This run uses the IHP SG13G2 PDK with a modified .lib file. The gates' delay, capacitance and power values were changed, so the results differ from those of the original IHP SG13G2. The other PDK files (.lef, .gds, wire RC) are unchanged.

[config.mk]
export PLATFORM = ihp-sg13g2
export DESIGN_NAME = icache_refill_ctrl
export DESIGN_NICKNAME = d
export VERILOG_FILES = /design/src/rtl/icache_refill_ctrl_pkg.sv /design/src/rtl/icache_refill_ctrl_sat_counter.sv /design/src/rtl/icache_refill_ctrl.sv
export SDC_FILE = /design/constraint.sdc
export NUM_CORES = 1
export LEC_CHECK = 0
export BUFFER_PORTS_ARGS = -buffer_cell sg13g2_buf_4
export CORE_UTILIZATION = 50
export CTS_CLUSTER_DIAMETER = 30
export DETAILED_ROUTE_END_ITERATION = 10
export LIB_FILES = /design/modified/sg13g2_stdcell_typ_1p20V_25C.lib
export PLACE_DENSITY = 0.82
export SETUP_SLACK_MARGIN = 0.1
export SLEW_MARGIN = 20
export SYNTH_ARGS = -nofsm -noshare
export SYNTH_HDL_FRONTEND = slang
export SYNTH_SLANG_ARGS = --single-unit
[constraint.sdc]
create_clock -name Clk -period 3.7 [get_ports Clk]
set_input_delay 0.37 -clock Clk [delete_from_list [all_inputs] [get_ports Clk]]
set_output_delay 0.37 -clock Clk [all_outputs]
set_load 0.1 [all_outputs]
[src/rtl/icache_refill_ctrl_pkg.sv]
// Shared types and helpers for the L1 instruction-cache refill sequencer.
// Holds the FSM encoding, line geometry defaults and the line-align helper.
package icache_refill_ctrl_pkg;

  localparam int LINE_BYTES_DEF     = 16;
  localparam int LINE_OFFSET_BITS   = $clog2(LINE_BYTES_DEF);
  localparam int TIMEOUT_CYCLES_DEF = 64;
  localparam int CNT_W_DEF          = 16;

  typedef enum logic [1:0] {
    S_IDLE   = 2'd0,
    S_WAIT   = 2'd1,
    S_FILL   = 2'd2,
    S_REPLAY = 2'd3
  } state_t;

  // Clears the byte-offset bits so the address names a whole line.
  function automatic logic [31:0] line_align(input logic [31:0] addr,
                                             input int unsigned off_bits);
    line_align = addr & ~((32'h1 << off_bits) - 32'h1);
  endfunction

endpackage

[src/rtl/icache_refill_ctrl_sat_counter.sv]
// Saturating up-counter with enable and synchronous active-low clear.
module sat_counter #(
  parameter int W = 16
) (
  input  logic         clk,
  input  logic         clr_n,
  input  logic         en,
  output logic [W-1:0] count
);

  always_ff @(posedge clk) begin
    if (!clr_n) begin
      count <= '0;
    end else if (en && (count != {W{1'b1}})) begin
      count <= count + 1'b1;
    end
  end

endmodule

[src/rtl/icache_refill_ctrl.sv]
// Miss/refill sequencer for the L1 instruction cache: stalls the PC on a miss,
// fetches and writes the line, and replays any branch redirect seen while stalled.
module icache_refill_ctrl
  import icache_refill_ctrl_pkg::*;
#(
  parameter int LINE_BYTES     = LINE_BYTES_DEF,
  parameter int TIMEOUT_CYCLES = TIMEOUT_CYCLES_DEF,
  parameter int CNT_W          = CNT_W_DEF
) (
  input  logic             Clk,
  input  logic             Rst_n,
  input  logic [31:0]      fetch_addr,
  input  logic             cache_hit,
  input  logic             redirect,
  input  logic [31:0]      redirect_target,
  output logic             mem_req,
  output logic [31:0]      mem_addr,
  input  logic             mem_ready,
  input  logic [127:0]     mem_data,
  output logic             fill_we,
  output logic [31:0]      fill_addr,
  output logic [127:0]     fill_data,
  output logic             pc_stall,
  output logic             pc_redirect,
  output logic [31:0]      pc_redirect_addr,
  output logic             inst_valid,
  output logic [CNT_W-1:0] miss_count,
  output logic             timeout_err,
  output logic [1:0]       fsm_state
);

  localparam int unsigned OFF_BITS = $clog2(LINE_BYTES);
  localparam int TMO_W = $clog2(TIMEOUT_CYCLES + 1);
  localparam logic [TMO_W-1:0] TMO_LAST = TMO_W'(TIMEOUT_CYCLES - 1);

  // Handshake: mem_req stays high every WAIT cycle; a single-cycle mem_ready
  // completes the transfer and mem_data is taken in that same cycle.
  state_t           state, state_nxt;
  logic [31:0]      line_addr;
  logic             pend;
  logic [31:0]      pend_tgt;
  logic [TMO_W-1:0] tmo_cnt;
  logic             tmo_last;
  logic             miss_start;

  assign tmo_last  = (tmo_cnt == TMO_LAST);
  assign mem_addr  = line_addr;
  assign fill_addr = line_addr;
  assign fsm_state = state;

  always_comb begin
    state_nxt        = state;
    mem_req          = 1'b0;
    fill_we          = 1'b0;
    pc_stall         = 1'b0;
    pc_redirect      = 1'b0;
    pc_redirect_addr = redirect_target;
    inst_valid       = 1'b0;
    miss_start       = 1'b0;
    case (state)
      S_IDLE: begin
        // Held quiet while in reset so no stall or valid leaks out.
        if (Rst_n) begin
          if (redirect) begin
            pc_redirect = 1'b1;
          end else if (!cache_hit) begin
            pc_stall   = 1'b1;
            miss_start = 1'b1;
            state_nxt  = S_WAIT;
          end else begin
            inst_valid = 1'b1;
          end
        end
      end
      S_WAIT: begin
        mem_req  = 1'b1;
        pc_stall = 1'b1;
        if (mem_ready) begin
          state_nxt = S_FILL;
        end else if (tmo_last) begin
          state_nxt = (pend || redirect) ? S_REPLAY : S_IDLE;
        end
      end
      S_FILL: begin
        fill_we   = 1'b1;
        pc_stall  = 1'b1;
        // A redirect landing in this very cycle must still be replayed.
        state_nxt = (pend || redirect) ? S_REPLAY : S_IDLE;
      end
      S_REPLAY: begin
        pc_redirect      = 1'b1;
        pc_redirect_addr = redirect ? redirect_target : pend_tgt;
        state_nxt        = S_IDLE;
      end
      default: state_nxt = S_IDLE;
    endcase
  end

  always_ff @(posedge Clk) begin
    if (!Rst_n) begin
      state       <= S_IDLE;
      line_addr   <= '0;
      pend        <= 1'b0;
      pend_tgt    <= '0;
      tmo_cnt     <= '0;
      timeout_err <= 1'b0;
      fill_data   <= '0;
    end else begin
      state <= state_nxt;
      if (miss_start) begin
        line_addr <= line_align(fetch_addr, OFF_BITS);
        tmo_cnt   <= '0;
      end
      if (state == S_WAIT) begin
        if (mem_ready) begin
          fill_data <= mem_data;
        end else begin
          tmo_cnt <= tmo_cnt + 1'b1;
          if (tmo_last) timeout_err <= 1'b1;
        end
      end
      if (state == S_REPLAY) begin
        pend <= 1'b0;
      end else if ((state != S_IDLE) && redirect) begin
        pend     <= 1'b1;
        pend_tgt <= redirect_target;
      end
    end
  end

  sat_counter #(.W(CNT_W)) u_miss_cnt (
    .clk   (Clk),
    .clr_n (Rst_n),
    .en    (miss_start),
    .count (miss_count)
  );

endmodule

[ihp-sg13g2_excerpts/config.mk]
# Some lines of ihp-sg13g2/config.mk
# A value set with ?= is a default, which the design's own settings replace.
export DONT_USE_CELLS += \
sg13g2_lgcp_1 \
sg13g2_sighold \
sg13g2_slgcp_1 \
sg13g2_dfrbp_2
export IO_PLACER_V ?= Metal2
export IO_PLACER_H ?= Metal3
export CORE_MARGIN ?= 17.5
export PLACE_DENSITY ?= 0.65
export MIN_ROUTING_LAYER    ?= Metal2
export MAX_ROUTING_LAYER    ?= Metal5
[ihp-sg13g2_excerpts/tech.lef]
# Some lines of ihp-sg13g2/lef/sg13g2_tech.lef
LAYER Metal2
  TYPE ROUTING ;
  DIRECTION VERTICAL ;
  PITCH 0.48 ;
  WIDTH 0.20 ;
END Metal2
LAYER Metal3
  TYPE ROUTING ;
  DIRECTION HORIZONTAL ;
  PITCH 0.42 ;
  WIDTH 0.20 ;
END Metal3
LAYER Metal4
  TYPE ROUTING ;
  DIRECTION VERTICAL ;
  PITCH 0.48 ;
  WIDTH 0.20 ;
END Metal4
LAYER Metal5
  TYPE ROUTING ;
  DIRECTION HORIZONTAL ;
  PITCH 0.42 ;
  WIDTH 0.20 ;
END Metal5
# Some lines of ihp-sg13g2/lef/sg13g2_stdcell.lef
SITE CoreSite
  CLASS CORE ;
  SIZE 0.48 BY 3.78 ;
END CoreSite
[ihp-sg13g2_excerpts/setRC.tcl]
# Some lines of ihp-sg13g2/setRC.tcl
# Resistance in kohm and capacitance in pF, per um of wire. Final timing uses extracted values instead.
set_layer_rc -layer Metal2 -resistance 2.53519E-03 -capacitance 1.69121E-04
set_layer_rc -layer Metal3 -resistance 1.54329E-03 -capacitance 1.82832E-04
set_layer_rc -layer Metal4 -resistance 6.31424E-04 -capacitance 1.66454E-04
set_layer_rc -layer Metal5 -resistance 6.84051E-04 -capacitance 8.57431E-05
set_wire_rc -signal -resistance 2.07259E-03 -capacitance 1.73072E-04
set_wire_rc -clock -resistance 2.48603E-03 -capacitance 1.44812E-04
[ihp-sg13g2_excerpts/modified/cells.lib]
/* modified .lib: these are not the original PDK's values */
/* An excerpt, not the whole library; the values are the modified ones that the flow read. It holds,
   for a selection of cell families, the type with the most instances after synthesis of the first
   run. Some cells of the worst setup path after layout of the first run are included. Some of that
   path's arcs have their delay table, with only the index points near the path's slews and loads.
   Where several tables fit an arc's edges, the slowest sets its delay; tables that set no delay on
   this path are left out. Further tables are examples, with their first few index points only.
   Other cells, attributes and tables are omitted. */
/* /design/modified/sg13g2_stdcell_typ_1p20V_25C.lib (modified) */
library (sg13g2_stdcell_typ_1p20V_25C) {
  delay_model : table_lookup;
  capacitive_load_unit (1,pf);
  leakage_power_unit : "1pW";
  time_unit : "1ns";
  voltage_unit : "1V";
  nom_voltage : 1.2;
  power_lut_template (POWER_7x7ds1) {
    variable_1 : input_transition_time;
    variable_2 : total_output_net_capacitance;
  }
  lu_table_template (TIMING_DELAY_7x7ds1) {
    variable_1 : input_net_transition;
    variable_2 : total_output_net_capacitance;
  }
  power_lut_template (passive_POWER_7x1ds1) {
    variable_1 : input_transition_time;
  }
  cell (sg13g2_a21oi_1) {
    area : 9.072;
    cell_leakage_power : 121.346;
    pin (Y) {
      direction : "output";
      function : "!((A1*A2)+B1)";
      timing () {
        related_pin : "A1";
        timing_sense : negative_unate;
        timing_type : combinational;
        cell_rise (TIMING_DELAY_7x7ds1) {
          index_1 ("0.0186, 0.0966, 0.174");
          index_2 ("0.001, 0.0234, 0.039");
          values ( \
            "0.073649, 0.280564, 0.421916", \
            "0.114057, 0.331524, 0.473542", \
            "0.136176, 0.37437, 0.518194" \
          );
        }
      }
      internal_power () {
        related_pin : "B1";
        rise_power (POWER_7x7ds1) {
          index_1 ("0.0186, 0.0966");
          index_2 ("0.001, 0.0234, 0.039");
          values ( \
            "0.00138901, 0.00166615, 0.00164058", \
            "0.00135219, 0.00151201, 0.00154175" \
          );
        }
      }
    }
    pin (A1) {
      direction : "input";
      capacitance : 0.00277281;
    }
    pin (A2) {
      direction : "input";
      capacitance : 0.00280553;
    }
    pin (B1) {
      direction : "input";
      capacitance : 0.00264803;
    }
  }
  cell (sg13g2_and2_1) {
    area : 9.072;
    cell_leakage_power : 195.406;
    pin (X) {
      direction : "output";
      function : "(A*B)";
      timing () {
        related_pin : "A";
        timing_sense : positive_unate;
        timing_type : combinational;
        cell_rise (TIMING_DELAY_7x7ds1) {
          index_1 ("0.0186, 0.0966");
          index_2 ("0.001, 0.0234, 0.039");
          values ( \
            "0.116684, 0.237744, 0.314662", \
            "0.173337, 0.296111, 0.372895" \
          );
        }
      }
    }
    pin (A) {
      direction : "input";
      capacitance : 0.00264426;
    }
    pin (B) {
      direction : "input";
      capacitance : 0.00263756;
    }
  }
  cell (sg13g2_buf_1) {
    area : 7.2576;
    cell_leakage_power : 121.349;
    pin (X) {
      direction : "output";
      function : "A";
      timing () {
        related_pin : "A";
        timing_sense : positive_unate;
        timing_type : combinational;
        cell_rise (TIMING_DELAY_7x7ds1) {
          index_1 ("0.0186, 0.0966, 0.174, 0.3294, 0.6408, 1.263");
          index_2 ("0.0234, 0.039, 0.0648");
          values ( \
            "0.137225, 0.18908, 0.274675", \
            "0.177581, 0.229521, 0.314981", \
            "0.203227, 0.255068, 0.340672", \
            "0.241218, 0.292961, 0.378178", \
            "0.29632, 0.347619, 0.432728", \
            "0.375055, 0.426262, 0.510691" \
          );
        }
      }
    }
    pin (A) {
      direction : "input";
      capacitance : 0.00248973;
    }
  }
  cell (sg13g2_dfrbpq_1) {
    area : 48.9888;
    cell_leakage_power : 663.671;
    pin (Q) {
      direction : "output";
      function : "IQ";
      timing () {
        related_pin : "CLK";
        timing_sense : non_unate;
        timing_type : rising_edge;
        cell_rise (TIMING_DELAY_7x7ds1) {
          index_1 ("0.0186, 0.0966, 0.174");
          index_2 ("0.001, 0.0234, 0.039");
          values ( \
            "0.153186, 0.217125, 0.259575", \
            "0.190005, 0.254508, 0.297071", \
            "0.215161, 0.279545, 0.322098" \
          );
        }
      }
    }
    pin (CLK) {
      direction : "input";
      capacitance : 0.00213265;
      internal_power () {
        rise_power (passive_POWER_7x1ds1) {
          index_1 ("0.0186, 0.0966, 0.174");
          values ( \
            "0.00938978, 0.00906142, 0.00908386" \
          );
        }
      }
    }
    pin (D) {
      direction : "input";
      capacitance : 0.00109311;
    }
    pin (RESET_B) {
      direction : "input";
      capacitance : 0.00391673;
    }
    ff (IQ,IQN) {
      clear : "RESET_B'";
      clocked_on : "CLK";
      next_state : "D";
    }
  }
  cell (sg13g2_inv_1) {
    area : 5.4432;
    cell_leakage_power : 85.0543;
    pin (Y) {
      direction : "output";
      function : "!(A)";
      timing () {
        related_pin : "A";
        timing_sense : negative_unate;
        timing_type : combinational;
        cell_rise (TIMING_DELAY_7x7ds1) {
          index_1 ("0.0186, 0.0966, 0.174");
          index_2 ("0.001, 0.0234, 0.039");
          values ( \
            "0.0238551, 0.0984804, 0.148639", \
            "0.0462067, 0.14776, 0.199917", \
            "0.0573728, 0.186795, 0.245035" \
          );
        }
      }
    }
    pin (A) {
      direction : "input";
      capacitance : 0.00289612;
    }
  }
  cell (sg13g2_mux2_1) {
    area : 18.144;
    cell_leakage_power : 349.801;
    pin (X) {
      direction : "output";
      function : "(!S*A0)+(S*A1)";
      timing () {
        related_pin : "S";
        timing_sense : negative_unate;
        timing_type : combinational;
        when : "(A0 * !A1)";
        cell_fall (TIMING_DELAY_7x7ds1) {
          index_1 ("0.0966, 0.174, 0.3294");
          index_2 ("0.001, 0.0234");
          values ( \
            "0.168552, 0.233237", \
            "0.189401, 0.25397", \
            "0.219306, 0.283968" \
          );
        }
      }
    }
    pin (A0) {
      direction : "input";
      capacitance : 0.00266933;
    }
    pin (A1) {
      direction : "input";
      capacitance : 0.00276923;
    }
    pin (S) {
      direction : "input";
      capacitance : 0.0048483;
    }
  }
  cell (sg13g2_nand2_1) {
    area : 7.2576;
    cell_leakage_power : 54.4346;
    pin (Y) {
      direction : "output";
      function : "!(A*B)";
      timing () {
        related_pin : "B";
        timing_sense : negative_unate;
        timing_type : combinational;
        cell_fall (TIMING_DELAY_7x7ds1) {
          index_1 ("0.0966, 0.174, 0.3294");
          index_2 ("0.001, 0.0234");
          values ( \
            "0.0579036, 0.160108", \
            "0.0717521, 0.190468", \
            "0.0895631, 0.240158" \
          );
        }
      }
      internal_power () {
        related_pin : "B";
        rise_power (POWER_7x7ds1) {
          index_1 ("0.0186, 0.0966");
          index_2 ("0.001, 0.0234");
          values ( \
            "0.00113171, 0.00121731", \
            "0.0010432, 0.00113833" \
          );
        }
      }
    }
    pin (A) {
      direction : "input";
      capacitance : 0.00291479;
    }
    pin (B) {
      direction : "input";
      capacitance : 0.0030079;
    }
  }
  cell (sg13g2_nor2_1) {
    area : 7.2576;
    cell_leakage_power : 77.1189;
    pin (Y) {
      direction : "output";
      function : "!(A+B)";
      timing () {
        related_pin : "B";
        timing_sense : negative_unate;
        timing_type : combinational;
        cell_rise (TIMING_DELAY_7x7ds1) {
          index_1 ("0.0186, 0.0966");
          index_2 ("0.039, 0.0648, 0.108");
          values ( \
            "0.301833, 0.475234, 0.765692", \
            "0.343256, 0.517325, 0.808272" \
          );
        }
      }
    }
    pin (A) {
      direction : "input";
      capacitance : 0.00276702;
    }
    pin (B) {
      direction : "input";
      capacitance : 0.00265634;
    }
  }
  cell (sg13g2_o21ai_1) {
    area : 9.072;
    cell_leakage_power : 124.107;
    pin (Y) {
      direction : "output";
      function : "!((A1+A2)*B1)";
      timing () {
        related_pin : "A1";
        timing_sense : negative_unate;
        timing_type : combinational;
        cell_rise (TIMING_DELAY_7x7ds1) {
          index_1 ("0.0186, 0.0966");
          index_2 ("0.001, 0.0234");
          values ( \
            "0.0695152, 0.232572", \
            "0.0991622, 0.266273" \
          );
        }
      }
    }
    pin (A1) {
      direction : "input";
      capacitance : 0.00293325;
    }
    pin (A2) {
      direction : "input";
      capacitance : 0.00290632;
    }
    pin (B1) {
      direction : "input";
      capacitance : 0.00279238;
    }
  }
  cell (sg13g2_or3_1) {
    area : 12.7008;
    cell_leakage_power : 140.211;
    pin (X) {
      direction : "output";
      function : "(A+B+C)";
      timing () {
        related_pin : "A";
        timing_sense : positive_unate;
        timing_type : combinational;
        cell_rise (TIMING_DELAY_7x7ds1) {
          index_1 ("0.0186, 0.0966, 0.174");
          index_2 ("0.001, 0.0234");
          values ( \
            "0.0884423, 0.18111", \
            "0.144456, 0.237663", \
            "0.182537, 0.277241" \
          );
        }
      }
    }
    pin (A) {
      direction : "input";
      capacitance : 0.00233481;
    }
    pin (B) {
      direction : "input";
      capacitance : 0.00227487;
    }
    pin (C) {
      direction : "input";
      capacitance : 0.00216277;
    }
  }
  cell (sg13g2_tiehi) {
    area : 7.2576;
    cell_leakage_power : 55.7435;
    pin (L_HI) {
      direction : "output";
      function : "1";
    }
  }
  cell (sg13g2_xnor2_1) {
    area : 14.5152;
    cell_leakage_power : 149.971;
    pin (Y) {
      direction : "output";
      function : "!(A^B)";
      timing () {
        related_pin : "A";
        timing_sense : non_unate;
        timing_type : combinational;
        cell_rise (TIMING_DELAY_7x7ds1) {
          index_1 ("0.0186, 0.0966");
          index_2 ("0.001, 0.0234, 0.039");
          values ( \
            "0.0625555, 0.214377, 0.317799", \
            "0.0942285, 0.25137, 0.355211" \
          );
        }
      }
    }
    pin (A) {
      direction : "input";
      capacitance : 0.00455365;
    }
    pin (B) {
      direction : "input";
      capacitance : 0.00412153;
    }
  }
}
# results with the modified .lib
Use of the excerpt's cells after synthesis of the first run.
Instances and area: dfrbpq_1 (number 215, area 10532.6 um^2); nand2_1 (number 198, area 1437.0 um^2); a21oi_1 (number 170, area 1542.2 um^2); buf_1 (number 107, area 776.6 um^2); mux2_1 (number 71, area 1288.2 um^2); and2_1 (number 40, area 362.9 um^2); nor2_1 (number 22, area 159.7 um^2); o21ai_1 (number 7, area 63.5 um^2); inv_1 (number 7, area 38.1 um^2); xnor2_1 (number 3, area 43.5 um^2); or3_1 (number 3, area 38.1 um^2); tiehi (number 1, area 7.3 um^2); other types (22) (number 202, area 2004.9 um^2); total (number 1046, area 18294.6 um^2).

Cell delays on the worst setup path of the routed design of the first run. Loads are pin plus wire capacitance. Wire resistance can move a delay away from a plain table lookup.

Path type: register to output. Clock arrival at the launching flip-flop: 0.4883 ns.

Arc by arc: dfrbpq_1 (timing arc CLK to Q, edges rise to rise, input wire delay 0.0000 ns, input transition 0.0222 ns, fanout 5, output load 0.0197 pF, cell delay 0.2080 ns, output arrival 0.6963 ns); buf_1 (timing arc A to X, edges rise to rise, input wire delay 0.0002 ns, input transition 0.0856 ns, fanout 6, output load 0.0276 pF, cell delay 0.1857 ns, output arrival 0.8822 ns); nand2_1 (timing arc B to Y, edges rise to fall, input wire delay 0.0007 ns, input transition 0.1414 ns, fanout 2, output load 0.0076 pF, cell delay 0.0987 ns, output arrival 0.9816 ns); nor2_1 (timing arc B to Y, edges fall to rise, input wire delay 0.0001 ns, input transition 0.0739 ns, fanout 7, output load 0.0425 pF, cell delay 0.3546 ns, output arrival 1.3362 ns); buf_1 (timing arc A to X, edges rise to rise, input wire delay 0.0002 ns, input transition 0.4184 ns, fanout 5, output load 0.0365 pF, cell delay 0.2996 ns, output arrival 1.6360 ns); buf_1 (timing arc A to X, edges rise to rise, input wire delay 0.0014 ns, input transition 0.1854 ns, fanout 8, output load 0.0493 pF, cell delay 0.2919 ns, output arrival 1.9293 ns); mux2_1 (timing arc S to X, edges rise to fall, input wire delay 0.0005 ns, input transition 0.2449 ns, fanout 1, output load 0.0083 pF, cell delay 0.2240 ns, output arrival 2.1538 ns); buf_4 (timing arc A to X, edges fall to fall, input wire delay 0.0001 ns, input transition 0.0477 ns, fanout 1, output load 0.1063 pF, cell delay 0.1750 ns, output arrival 2.3289 ns).

Data arrival time: 2.3310 ns. Data required time: 3.3300 ns. Path slack: 0.9990 ns.

# results with the modified .lib
==> impl_metrics.tcl, run 1 <==
set metrics [dict create \
    status "finished with violations" \
    failing_checks "fanout limit" \
    clock_tree_from_tritoncts "built" \
    number_of_global_route_vias_before_repair 10088 \
    wl_per_cell_um 29.3 \
    nWellTaps 0 \
    worst_ir_drop_vdd_mv 4.48 \
    cts_sinks 215 \
    chipWidth_um 226 \
    diodes 0 \
    skew_final_ns 0.00843 \
    rsz_0062_raised_after_global_routing "no" \
    leakagePower_nw 748 \
    worst_setup_hold_path_clk_slew_ns 0.02 \
    synth_sequential_area_ratio 0.576 \
    netlist_instances 1046 \
    ys_warn_count 1 \
    critical-path-max-stage-delay_ns 0.35 \
    critPathRequiredTime_ns 3.33 \
    antenna_violating_nets_post_route 0 \
    min_period_over_period 0.730 \
    max-clock-path-buffers 3 \
    worst_ep_arrival_time_ns 2.33 \
    synth-simple-area-share 0.201 \
    critical_path.most_common_cell "sg13g2_buf_1" \
    worstPathCellList "buf_1 -> nand2_1 -> nor2_1 -> buf_1 -> buf_1 -> mux2_1 -> buf_4" \
    routed_wl_mm 53.0 \
    timing.max_cap.violations 0 \
    avg_vias_per_cell 5.44 \
    min-delay-path-class "primary input to register" \
    finalWeightedCongestion 0.599 \
    fanout_violations 1 \
    vias 9833 \
    cts_inserted_buffers 76 \
    power.density_mw_per_mm2 242 \
    final_period_minus_worst_setup_slack_ns 2.70 \
    grt_start_max_net_pins 17 \
    post_cts.repair.setup_buffers 0 \
    grt_overflow_total 0 \
    criticalPathCategory "register to output pin" \
    post_synthesis_compound_gate_area_fraction 0.0913 \
    totalNegativeSetupSlack_ns 0 \
    hold_buffers 0 \
    nets 1966 \
    post_cts_resize_count 0 \
    setup_ws_ns 0.999 \
    syn_area_per_cell_sq_um 17.5 \
    crit_path_max_fanout 8 \
    grt_util_all_layers 0.134 \
    count_of_pins_over_their_slew_limit 0 \
    synth_cell_types 34 \
    drive_gt1_frac 0.299 \
    hold_viol 0 \
    synth_comb_area_leader "simple AND/OR/NAND/NOR gates" \
    detailedPlacementHpwl_mm 39.1 \
    mux_contribution_to_synthesized_area 0.0704 \
    placeable_core_area_sq_mm 0.0360 \
    achievable-frequency_ghz 0.370 \
    initial_core_util 0.508 \
    drt_iter0_drc 680 \
    die_area_sq_mm 0.0512 \
    first_pass_grt_wire_length_mm 78.0 \
    worst_skew_pair.late_latency_ns 0.50 \
    post_synth_xor_area_fraction 0.00317 \
    fillCellCount 1217 \
    drc 0 \
    die_h_um 226 \
    dp_worst_setup_slack_ns 1.43 \
    timing.slew.headroom 0.785 \
    setup_viol 0 \
    timing_worst_slew_pin_value_ns 0.539 \
    std_cell_rows 50 \
    htree_num_levels 4 \
    end_kind "output pin" \
    detail_route.first_pass.iterations 4 \
    synth.cell_area_sq_mm 0.0183 \
    synth-seq-cells 215 \
    worst_setup_path_start_kind "register" \
    cp_slowest_cell "sg13g2_nor2_1" \
    synthToLayoutAreaGrowth_pct 64.4 \
    count_of_buffers_inserted_at_the_top_level_ports 432 \
    initial_antenna_violation_count 0 \
    ios 445 \
    most_frequent_standard_cell_in_the_layout_excluding_fill_and_tap_cells "sg13g2_buf_4" \
    leading_cell_types_in_the_layout_fill_and_taps_excluded "sg13g2_buf_4, sg13g2_dfrbpq_1, sg13g2_tiehi" \
    cts_root_buffer "sg13g2_buf_8" \
]
[worst max-delay path, delay by kind of cell, from the launching register on]
| kind | cells | cell delay [ns] |
|---|---|---|
| simple gates | 2 | 0.45 |
| mux | 1 | 0.22 |
| buf+inv | 4 | 0.95 |
| flops | 1 | 0.21 |
[cells by family (layout without fill, tap and decap cells)]
logic type,Yosys count,count (layout)
AND/OR/NAND/NOR,437,437
flip-flops,215,215
XOR/XNOR,4,4
other,2,223
AO/OA/AOI/OAI,182,182
multiplexers,71,71
buffers and inverters,135,675
[power by group]
group          internal (mW)  switching (mW)  total (mW)
combinational          0.195           0.523       0.718
sequential              2.75          0.0312        2.78
clock                   2.67            1.10        3.77
total                   5.62            1.66        7.28
[final timing paths]
kind | depth (start not counted) | slack [ns] | start | endpoint
min reg2reg | 2 | 0.31 | timeout_err$_SDFFE_PN0P_ | timeout_err$_SDFFE_PN0P_
min | 3 | 0.08 | mem_data[80] | fill_data[80]$_SDFFE_PN0P_
max | 7 | 1.0 | fsm_state[0]$_SDFFE_PN0P_ | pc_redirect_addr[4]
max reg2reg | 8 | 1.41 | fsm_state[1]$_SDFFE_PN0P_ | pend_tgt[8]$_SDFFE_PN0P_
[state kept, by name, indices dropped and copies added (netlist names)]
signal and flops:
fsm_state 2, u_miss_cnt.count 16, pend 1, pend_tgt 32
fill_addr 28, fill_data 128, tmo_cnt 7, timeout_err 1
[metal layers]
| layer | part of all wire | vias to the layer above | track usage | wire length, um |
|---|---|---|---|---|
| Metal1 | - | 4967 | - | - |
| Metal2 | 0.55 | 4608 | 0.365 | 29200 |
| Metal3 | 0.40 | 256 | 0.185 | 21200 |
| Metal4 | 0.048 | 2 | 0.00898 | 2540 |
| Metal5 | 0.000019 | - | 0 | 1 |
[through the flow]
step / utilization / std cells / hold slack (ns) / power (mW) / area [sq um]
after CTS: 0.835 / 1807 / 0.0555 / 7.28 / 30100
after global routing: 0.835 / 1807 / 0.0530 / 7.45 / 30100
after detailed placement: 0.723 / 1691 / 0.307 / 3.50 / 26000
final: 0.835 / 1807 / 0.0845 / 7.28 / 30100
after floorplan: - / 1267 / 0.315 / 3.26 / 19900
after global placement: 0.723 / 1691 / 0.307 / 3.49 / 26000
[Yosys cell counts (all sizes together)]
master  instances  area, sq um
a22oi           1         10.8
nor2b           1         9.07
nand3b          3         38.1
o21ai           7         63.5
or3             3         38.1
and4            5         72.6
nor4            8         98.0
nor2           22          160
and3            2         25.4
dfrbpq        215        10500
nor3           11          107
a21oi         170         1540
nand2         198         1440
xnor2           3         43.5
a221oi          2         29.0
tielo           1         7.26
nand4           7         76.2
nand3         134         1220
xor2            1         14.5
or2             1         9.07
mux2           71         1290
a21o            2         25.4
or4             1         14.5
nand2b          1         9.07
inv             8         45.4
tiehi           1         7.26
and2           40          363
buf           127         1010
[final cells by class]
cell class,instances,area (sq um),share of cell area
clock buffer,107,3990,0.133
multi-input combinational,694,6690,0.222
timing repair buffer,551,7140,0.237
clock inverter,9,65.3,0.00217
sequential,215,10500,0.350
inverter,8,45.4,0.00151
tie,223,1620,0.0538
(Power assumes the default switching activity.)
==> inputs of run 2 (changes only) <==
- ABC_AREA: unset -> 1
- CORE_UTILIZATION: 50 -> 45
- PLACE_DENSITY: 0.82 -> 0.79
- clock period: 3.7 -> 2.3 ns (I/O delays scaled with it)
# results with the modified .lib
==> impl_metrics.tcl, run 2 <==
set metrics [dict create \
    clock_tree_from_tritoncts "built" \
    worst_skew_pair.late_latency_ns 0.49 \
    cts_inserted_buffers 76 \
    hold_viol 0 \
    vias 11406 \
    failing_checks "fanout limit" \
    detailedPlacementHpwl_mm 38.7 \
    number_of_global_route_vias_before_repair 11206 \
    power.density_mw_per_mm2 397 \
    most_frequent_standard_cell_in_the_layout_excluding_fill_and_tap_cells "sg13g2_buf_4" \
    nWellTaps 0 \
    min_path_cells 3 \
    chipWidth_um 234 \
    largest_register_ff_count 128 \
    max-clock-path-buffers 3 \
    synthDominantAreaCellType "sg13g2_dfrbpq_1" \
    timing.slew.headroom 0.817 \
    leading_cell_types_in_the_layout_fill_and_taps_excluded "sg13g2_buf_4, sg13g2_o21ai_1, sg13g2_inv_1" \
    status "finished with violations" \
    count_of_pins_over_their_slew_limit 0 \
    avg_vias_per_cell 5.46 \
    synthToLayoutAreaGrowth_pct 83.9 \
    synth_sequential_area_ratio 0.592 \
    synth.top_cells.by_area "sg13g2_dfrbpq_1, sg13g2_o21ai_1, sg13g2_a21oi_1" \
    critical-path-max-stage-delay_ns 0.27 \
    worstPathCellList "nand2_1 -> inv_2 -> nand2_2 -> buf_4 -> buf_1 -> o21ai_1 -> buf_4" \
    crit_path_max_fanout 8 \
    syn_area_per_cell_sq_um 15.7 \
    htree_num_levels 4 \
    setup_viol 0 \
    leakagePower_nw 871 \
    fin_cells 2089 \
    drt_iter0_drc 1053 \
    synth_cell_types 29 \
    synth.cell_area_sq_mm 0.0178 \
    synth-seq-cells 215 \
    critPathRequiredTime_ns 2.07 \
    cts_root_buffer "sg13g2_buf_8" \
    grt_util_all_layers 0.149 \
    worst_setup_hold_path_clk_slew_ns 0.02 \
    rsz_0062_raised_after_global_routing "no" \
    critical_path.most_common_cell "sg13g2_buf_4" \
    placeable_core_area_sq_mm 0.0390 \
    antenna_violating_nets_post_route 0 \
    drc 0 \
    cts_sinks 215 \
    dominantRegCellSynth "sg13g2_dfrbpq_1" \
    drive_gt1_frac 0.276 \
    achievable-frequency_ghz 0.486 \
    detail_route.first_pass.iterations 7 \
    count_of_buffers_inserted_at_the_top_level_ports 432 \
    netlist_instances 1134 \
    grt_overflow_total 0 \
    reg2reg_depth 8 \
    ys_warn_count 1 \
    std_cell_rows 52 \
    timing_worst_slew_pin_value_ns 0.459 \
    nets 2246 \
    worst-r2r-setup-slack_ns 0.37 \
    worst_setup_path_start_kind "register" \
    grt_start_max_net_pins 17 \
    first_pass_grt_wire_length_mm 91.4 \
    post_synth_most_frequent_cells "sg13g2_o21ai_1, sg13g2_inv_1, sg13g2_dfrbpq_1" \
    routed_wl_mm 63.7 \
    fin_worst_hold_slack_ns 0.0213 \
    initial_antenna_violation_count 0 \
    totalNegativeSetupSlack_ns 0 \
    max_flop_register "fill_data" \
    skew_final_ns 0.00885 \
    fanout_violations 1 \
    cp_slowest_cell "sg13g2_buf_4" \
    timing.max_cap.violations 0 \
    wl_per_cell_um 30.5 \
    post-synth-top-area-fraction 0.592 \
    die_area_sq_mm 0.0547 \
    worst_ep_arrival_time_ns 1.83 \
    fillCellCount 1145 \
    min-delay-path-class "primary input to register" \
    end_kind "output pin" \
    diodes 0 \
    die_h_um 234 \
    finalWeightedCongestion 0.574 \
    initial_core_util 0.457 \
    criticalPathCategory "register to output pin" \
    min_period_over_period 0.895 \
    worst_ir_drop_vdd_mv 13.6 \
    ios 445 \
    post-place-cells 1792 \
    synth.most_common_cell "sg13g2_o21ai_1" \
    final_period_minus_worst_setup_slack_ns 2.06 \
]
-- run 2: cell types whose count changed in the layout (fill, tap and decap cells not counted), moves of 7 or more --
| cell | delta |
|---|---|
| sg13g2_o21ai_1 | +225 |
| sg13g2_inv_1 | +218 |
| sg13g2_dlygate4sd3_1 | +174 |
| sg13g2_nand3_1 | -124 |
| sg13g2_nand2_1 | -94 |
| sg13g2_mux2_1 | -71 |
| sg13g2_and2_1 | -40 |
| sg13g2_nand2_2 | +11 |
| sg13g2_buf_8 | +10 |
| sg13g2_nor2b_2 | +10 |
| sg13g2_a21oi_1 | -8 |
| sg13g2_nor2_1 | -8 |
| sg13g2_nor2b_1 | +7 |
-- run 2: metal layers --
metal | up-vias | track usage | wire length, um
Metal1 | 5406 | - | -
Metal2 | 5367 | 0.419 | 35700
Metal3 | 628 | 0.186 | 22600
Metal4 | 5 | 0.0187 | 5460
Metal5 | - | 0 | 18
-- run 2: worst paths after layout --
path | from | endpoint
max | fsm_state[1]$_SDFFE_PN0P_ | pc_redirect_addr[8]
min | mem_data[89] | fill_data[89]$_SDFFE_PN0P_
max reg2reg | fsm_state[1]$_SDFFE_PN0P_ | fill_addr[13]$_SDFFE_PN0P_
min reg2reg | pend_tgt[4]$_SDFFE_PN0P_ | pend_tgt[4]$_SDFFE_PN0P_
-- run 2: power by group --
group / switching [mW] / total (mW) / internal, mW
sequential: 0.116 / 4.73 / 4.62
clock: 1.86 / 6.13 / 4.27
combinational: 1.57 / 2.15 / 0.580
-- run 2: critical path, delay by kind of cell (launching register included) --
family / cells / cell delay (ns)
and+or+nand+nor: 2 / 0.27
AOI/OAI and AO/OA: 1 / 0.17
buffers and inverters: 4 / 0.65
DFF: 1 / 0.25
-- run 2: final cells by class --
class	instances	area, sq um	area share
Sequential cell	215	10500	0.322
Timing Repair Buffer	725	10100	0.310
Multi-Input combinational cell	581	5170	0.158
Clock buffer	112	4000	0.122
Tie cell	223	1620	0.0494
Inverter	227	1240	0.0378
Clock inverter	6	43.5	0.00133
-- run 2: through the flow --
stage / worst slack (ns) / area [sq um] / total power, mW / util
floorplan: 0.158 / 19400 / 6.02 / -
global placement: 0.433 / 25700 / 6.59 / 0.659
detailed placement: 0.334 / 25700 / 6.62 / 0.659
CTS: 0.117 / 32500 / 12.8 / 0.835
global route: 0.104 / 32700 / 13.3 / 0.840
finish: 0.241 / 32700 / 13.0 / 0.840
-- run 2: cell families after synthesis --
kind of cell           count (synthesis)  share of synthesized area
flip-flops                           215                      0.592
buffers and inverters                336                      0.118
AND/OR/NAND/NOR                      182                     0.0854
XOR/XNOR                               2                    0.00163
other                                  2                   0.000815
AO/OA/AOI/OAI                        397                      0.203
-- run 2: timing repair --
action / CTS / global route
endpoints found under the setup margin: 22 / 24
gates resized for setup: 3 / 18
pin swaps: 0 / 6
setup buffers: 0 / 5
hold buffers: 171 / 3
hold endpoints to repair: 171 / 3
==> inputs of run 3 (changes only) <==
- CORE_UTILIZATION: 45 -> 46
- CTS_BUF_LIST: unset -> sg13g2_buf_2
- PLACE_DENSITY: 0.79 -> 0.8
# results with the modified .lib
==> impl_metrics.tcl, run 3 (synthesis gave the netlist of run 2 again) <==
set metrics [dict create \
    status "finished with violations" \
    failing_checks "fanout limit" \
    count_of_pins_over_their_slew_limit 0 \
    worst_ep_arrival_time_ns 1.74 \
    nWellTaps 0 \
    die_h_um 232 \
    vias 11275 \
    place_area_sq_mm 0.0257 \
    grt_util_all_layers 0.143 \
    totalNegativeSetupSlack_ns 0 \
    clock_tree_from_tritoncts "built" \
    cts_root_buffer "sg13g2_buf_2" \
    die_area_sq_mm 0.0537 \
    initial_antenna_violation_count 0 \
    dr_wl_metal4_mm 4.41 \
    max_flop_register "fill_data" \
    std_cell_rows 51 \
    rsz_0062_raised_after_global_routing "no" \
    first_pass_grt_wire_length_mm 87.4 \
    critPathRequiredTime_ns 2.07 \
    htree_num_levels 4 \
    largest_register_ff_count 128 \
    timing.max_cap.violations 0 \
    grt_overflow_total 0 \
    end_kind "output pin" \
    hold_start "fetch_addr[6]" \
    leading_cell_types_in_the_layout_fill_and_taps_excluded "sg13g2_buf_4, sg13g2_o21ai_1, sg13g2_inv_1" \
    drive_gt1_frac 0.289 \
    detail_route.first_pass.iterations 5 \
    reg2reg_from "u_miss_cnt.count[2]$_SDFFE_PN0P_" \
    worst-r2r-setup-slack_ns 0.34 \
    nets 2270 \
    initial_core_util 0.470 \
    finalWeightedCongestion 0.596 \
    routedLengthmetal2_mm 33.5 \
    detailedPlacementHpwl_mm 38.2 \
    antenna_violating_nets_post_route 0 \
    synthToLayoutAreaGrowth_pct 69.4 \
    worst_hold_path.endpoint "fill_addr[6]$_SDFFE_PN0P_" \
    setup_viol 0 \
    min_path_cells 4 \
    number_of_global_route_vias_before_repair 11079 \
    post-layout-total-power_mw 8.75 \
    final_cell_area_sq_mm 0.0302 \
    min-delay-path-class "primary input to register" \
    final_period_minus_worst_setup_slack_ns 1.97 \
    route.metal3.wl_mm 21.2 \
    leakagePower_nw 837 \
    diodes 0 \
    most_frequent_standard_cell_in_the_layout_excluding_fill_and_tap_cells "sg13g2_buf_4" \
    drt_iter0_drc 881 \
    timing.slew.headroom 0.827 \
    count_of_buffers_inserted_at_the_top_level_ports 432 \
    max-clock-path-buffers 3 \
    wl_per_cell_um 27.8 \
    crit_path_max_fanout 8 \
    worst_ir_drop_vdd_mv 6.00 \
    skew_final_ns 0.0354 \
    fanout_violations 1 \
    fin_cells 2131 \
    drc 0 \
    reg2reg_depth 11 \
    worst_skew_pair.late_latency_ns 0.58 \
    grt_start_max_net_pins 17 \
    placeable_core_area_sq_mm 0.0378 \
    min_period_over_period 0.858 \
    post-place-cells 1793 \
    routed_wl_mm 59.3 \
    hold_viol 0 \
    worst_setup_path_start_kind "register" \
    power.density_mw_per_mm2 290 \
    cts_inserted_buffers 82 \
    ios 445 \
    chipWidth_um 232 \
    criticalPathCategory "register to output pin" \
    post-route-util 0.797 \
    worst_setup_hold_path_clk_slew_ns 0.07 \
    timing_worst_slew_pin_value_ns 0.433 \
    avg_vias_per_cell 5.29 \
    cts_sinks 215 \
    achievable-frequency_ghz 0.507 \
    crit-reg2reg-capture "u_miss_cnt.count[1]$_SDFFE_PN0P_" \
]
-- run 3: worst max-delay path by stage --
| stage | start | endpoint | slack, ns |
|---|---|---|---|
| 6_report | fsm_state[0]$_SDFFE_PN0P_ | pc_redirect_addr[28] | 0.33 |
| 5_1_grt | fsm_state[0]$_SDFFE_PN0P_ | pc_redirect_addr[10] | 0.11 |
| 4_1_cts | fsm_state[1]$_SDFFE_PN0P_ | pc_redirect_addr[26] | 0.10 |
| 3_5_place_dp | u_miss_cnt.count[1]$_SDFFE_PN0P_ | u_miss_cnt.count[4]$_SDFFE_PN0P_ | 0.38 |
| 3_3_place_gp | u_miss_cnt.count[2]$_SDFFE_PN0P_ | u_miss_cnt.count[4]$_SDFFE_PN0P_ | 0.39 |
| 2_1_floorplan | fsm_state[1]$_SDFFE_PN0P_ | pc_redirect_addr[0] | 0.16 |
-- run 3: worst max-delay path, cell delays in order, from the launching register on --
cell	delay (ns)
sg13g2_dfrbpq_2	0.22
sg13g2_nand2_2	0.07
sg13g2_inv_2	0.06
sg13g2_nand2_2	0.12
sg13g2_buf_8	0.15
sg13g2_buf_1	0.16
sg13g2_o21ai_1	0.14
sg13g2_buf_4	0.25
-- run 3: layout make-up --
| cell class | instances | area [sq um] |
|---|---|---|
| flip-flops and latches | 215 | 10500 |
| repair buffers | 743 | 10400 |
| fillers | 1382 | 7680 |
| multi-input cells | 581 | 5170 |
| tie cells | 223 | 1620 |
| inverters | 227 | 1240 |
| clock buffers | 121 | 1100 |
| clock inverters | 21 | 156 |
-- run 3: metal layers --
metal   global-route usage  part of all wire
Metal2               0.396              0.57
Metal3               0.181              0.36
Metal4              0.0194             0.074
Metal5            0.000704            0.0030
-- run 3: stage by stage --
step | hold WS, ns | setup WS [ns]
after CTS | 0.242 | 0.101
final | 0.276 | 0.326
after detailed placement | 0.291 | 0.379
after global placement | 0.278 | 0.390
after global routing | 0.181 | 0.113
after floorplan | 0.264 | 0.158
-- run 3: repair_timing --
item                                    4_1_cts  5_1_grt
hold endpoints to repair                    193        0
pin swaps                                     0        1
setup buffers                                 0        4
gates resized for setup                       2        6
endpoints found under the setup margin       26       27
hold buffers                                192        0
-- run 3: where the power goes --
group	switching, mW	total (mW)	internal [mW]
Combinational	1.55	2.13	0.586
Sequential	0.109	4.68	4.58
Clock	1.09	1.93	0.839
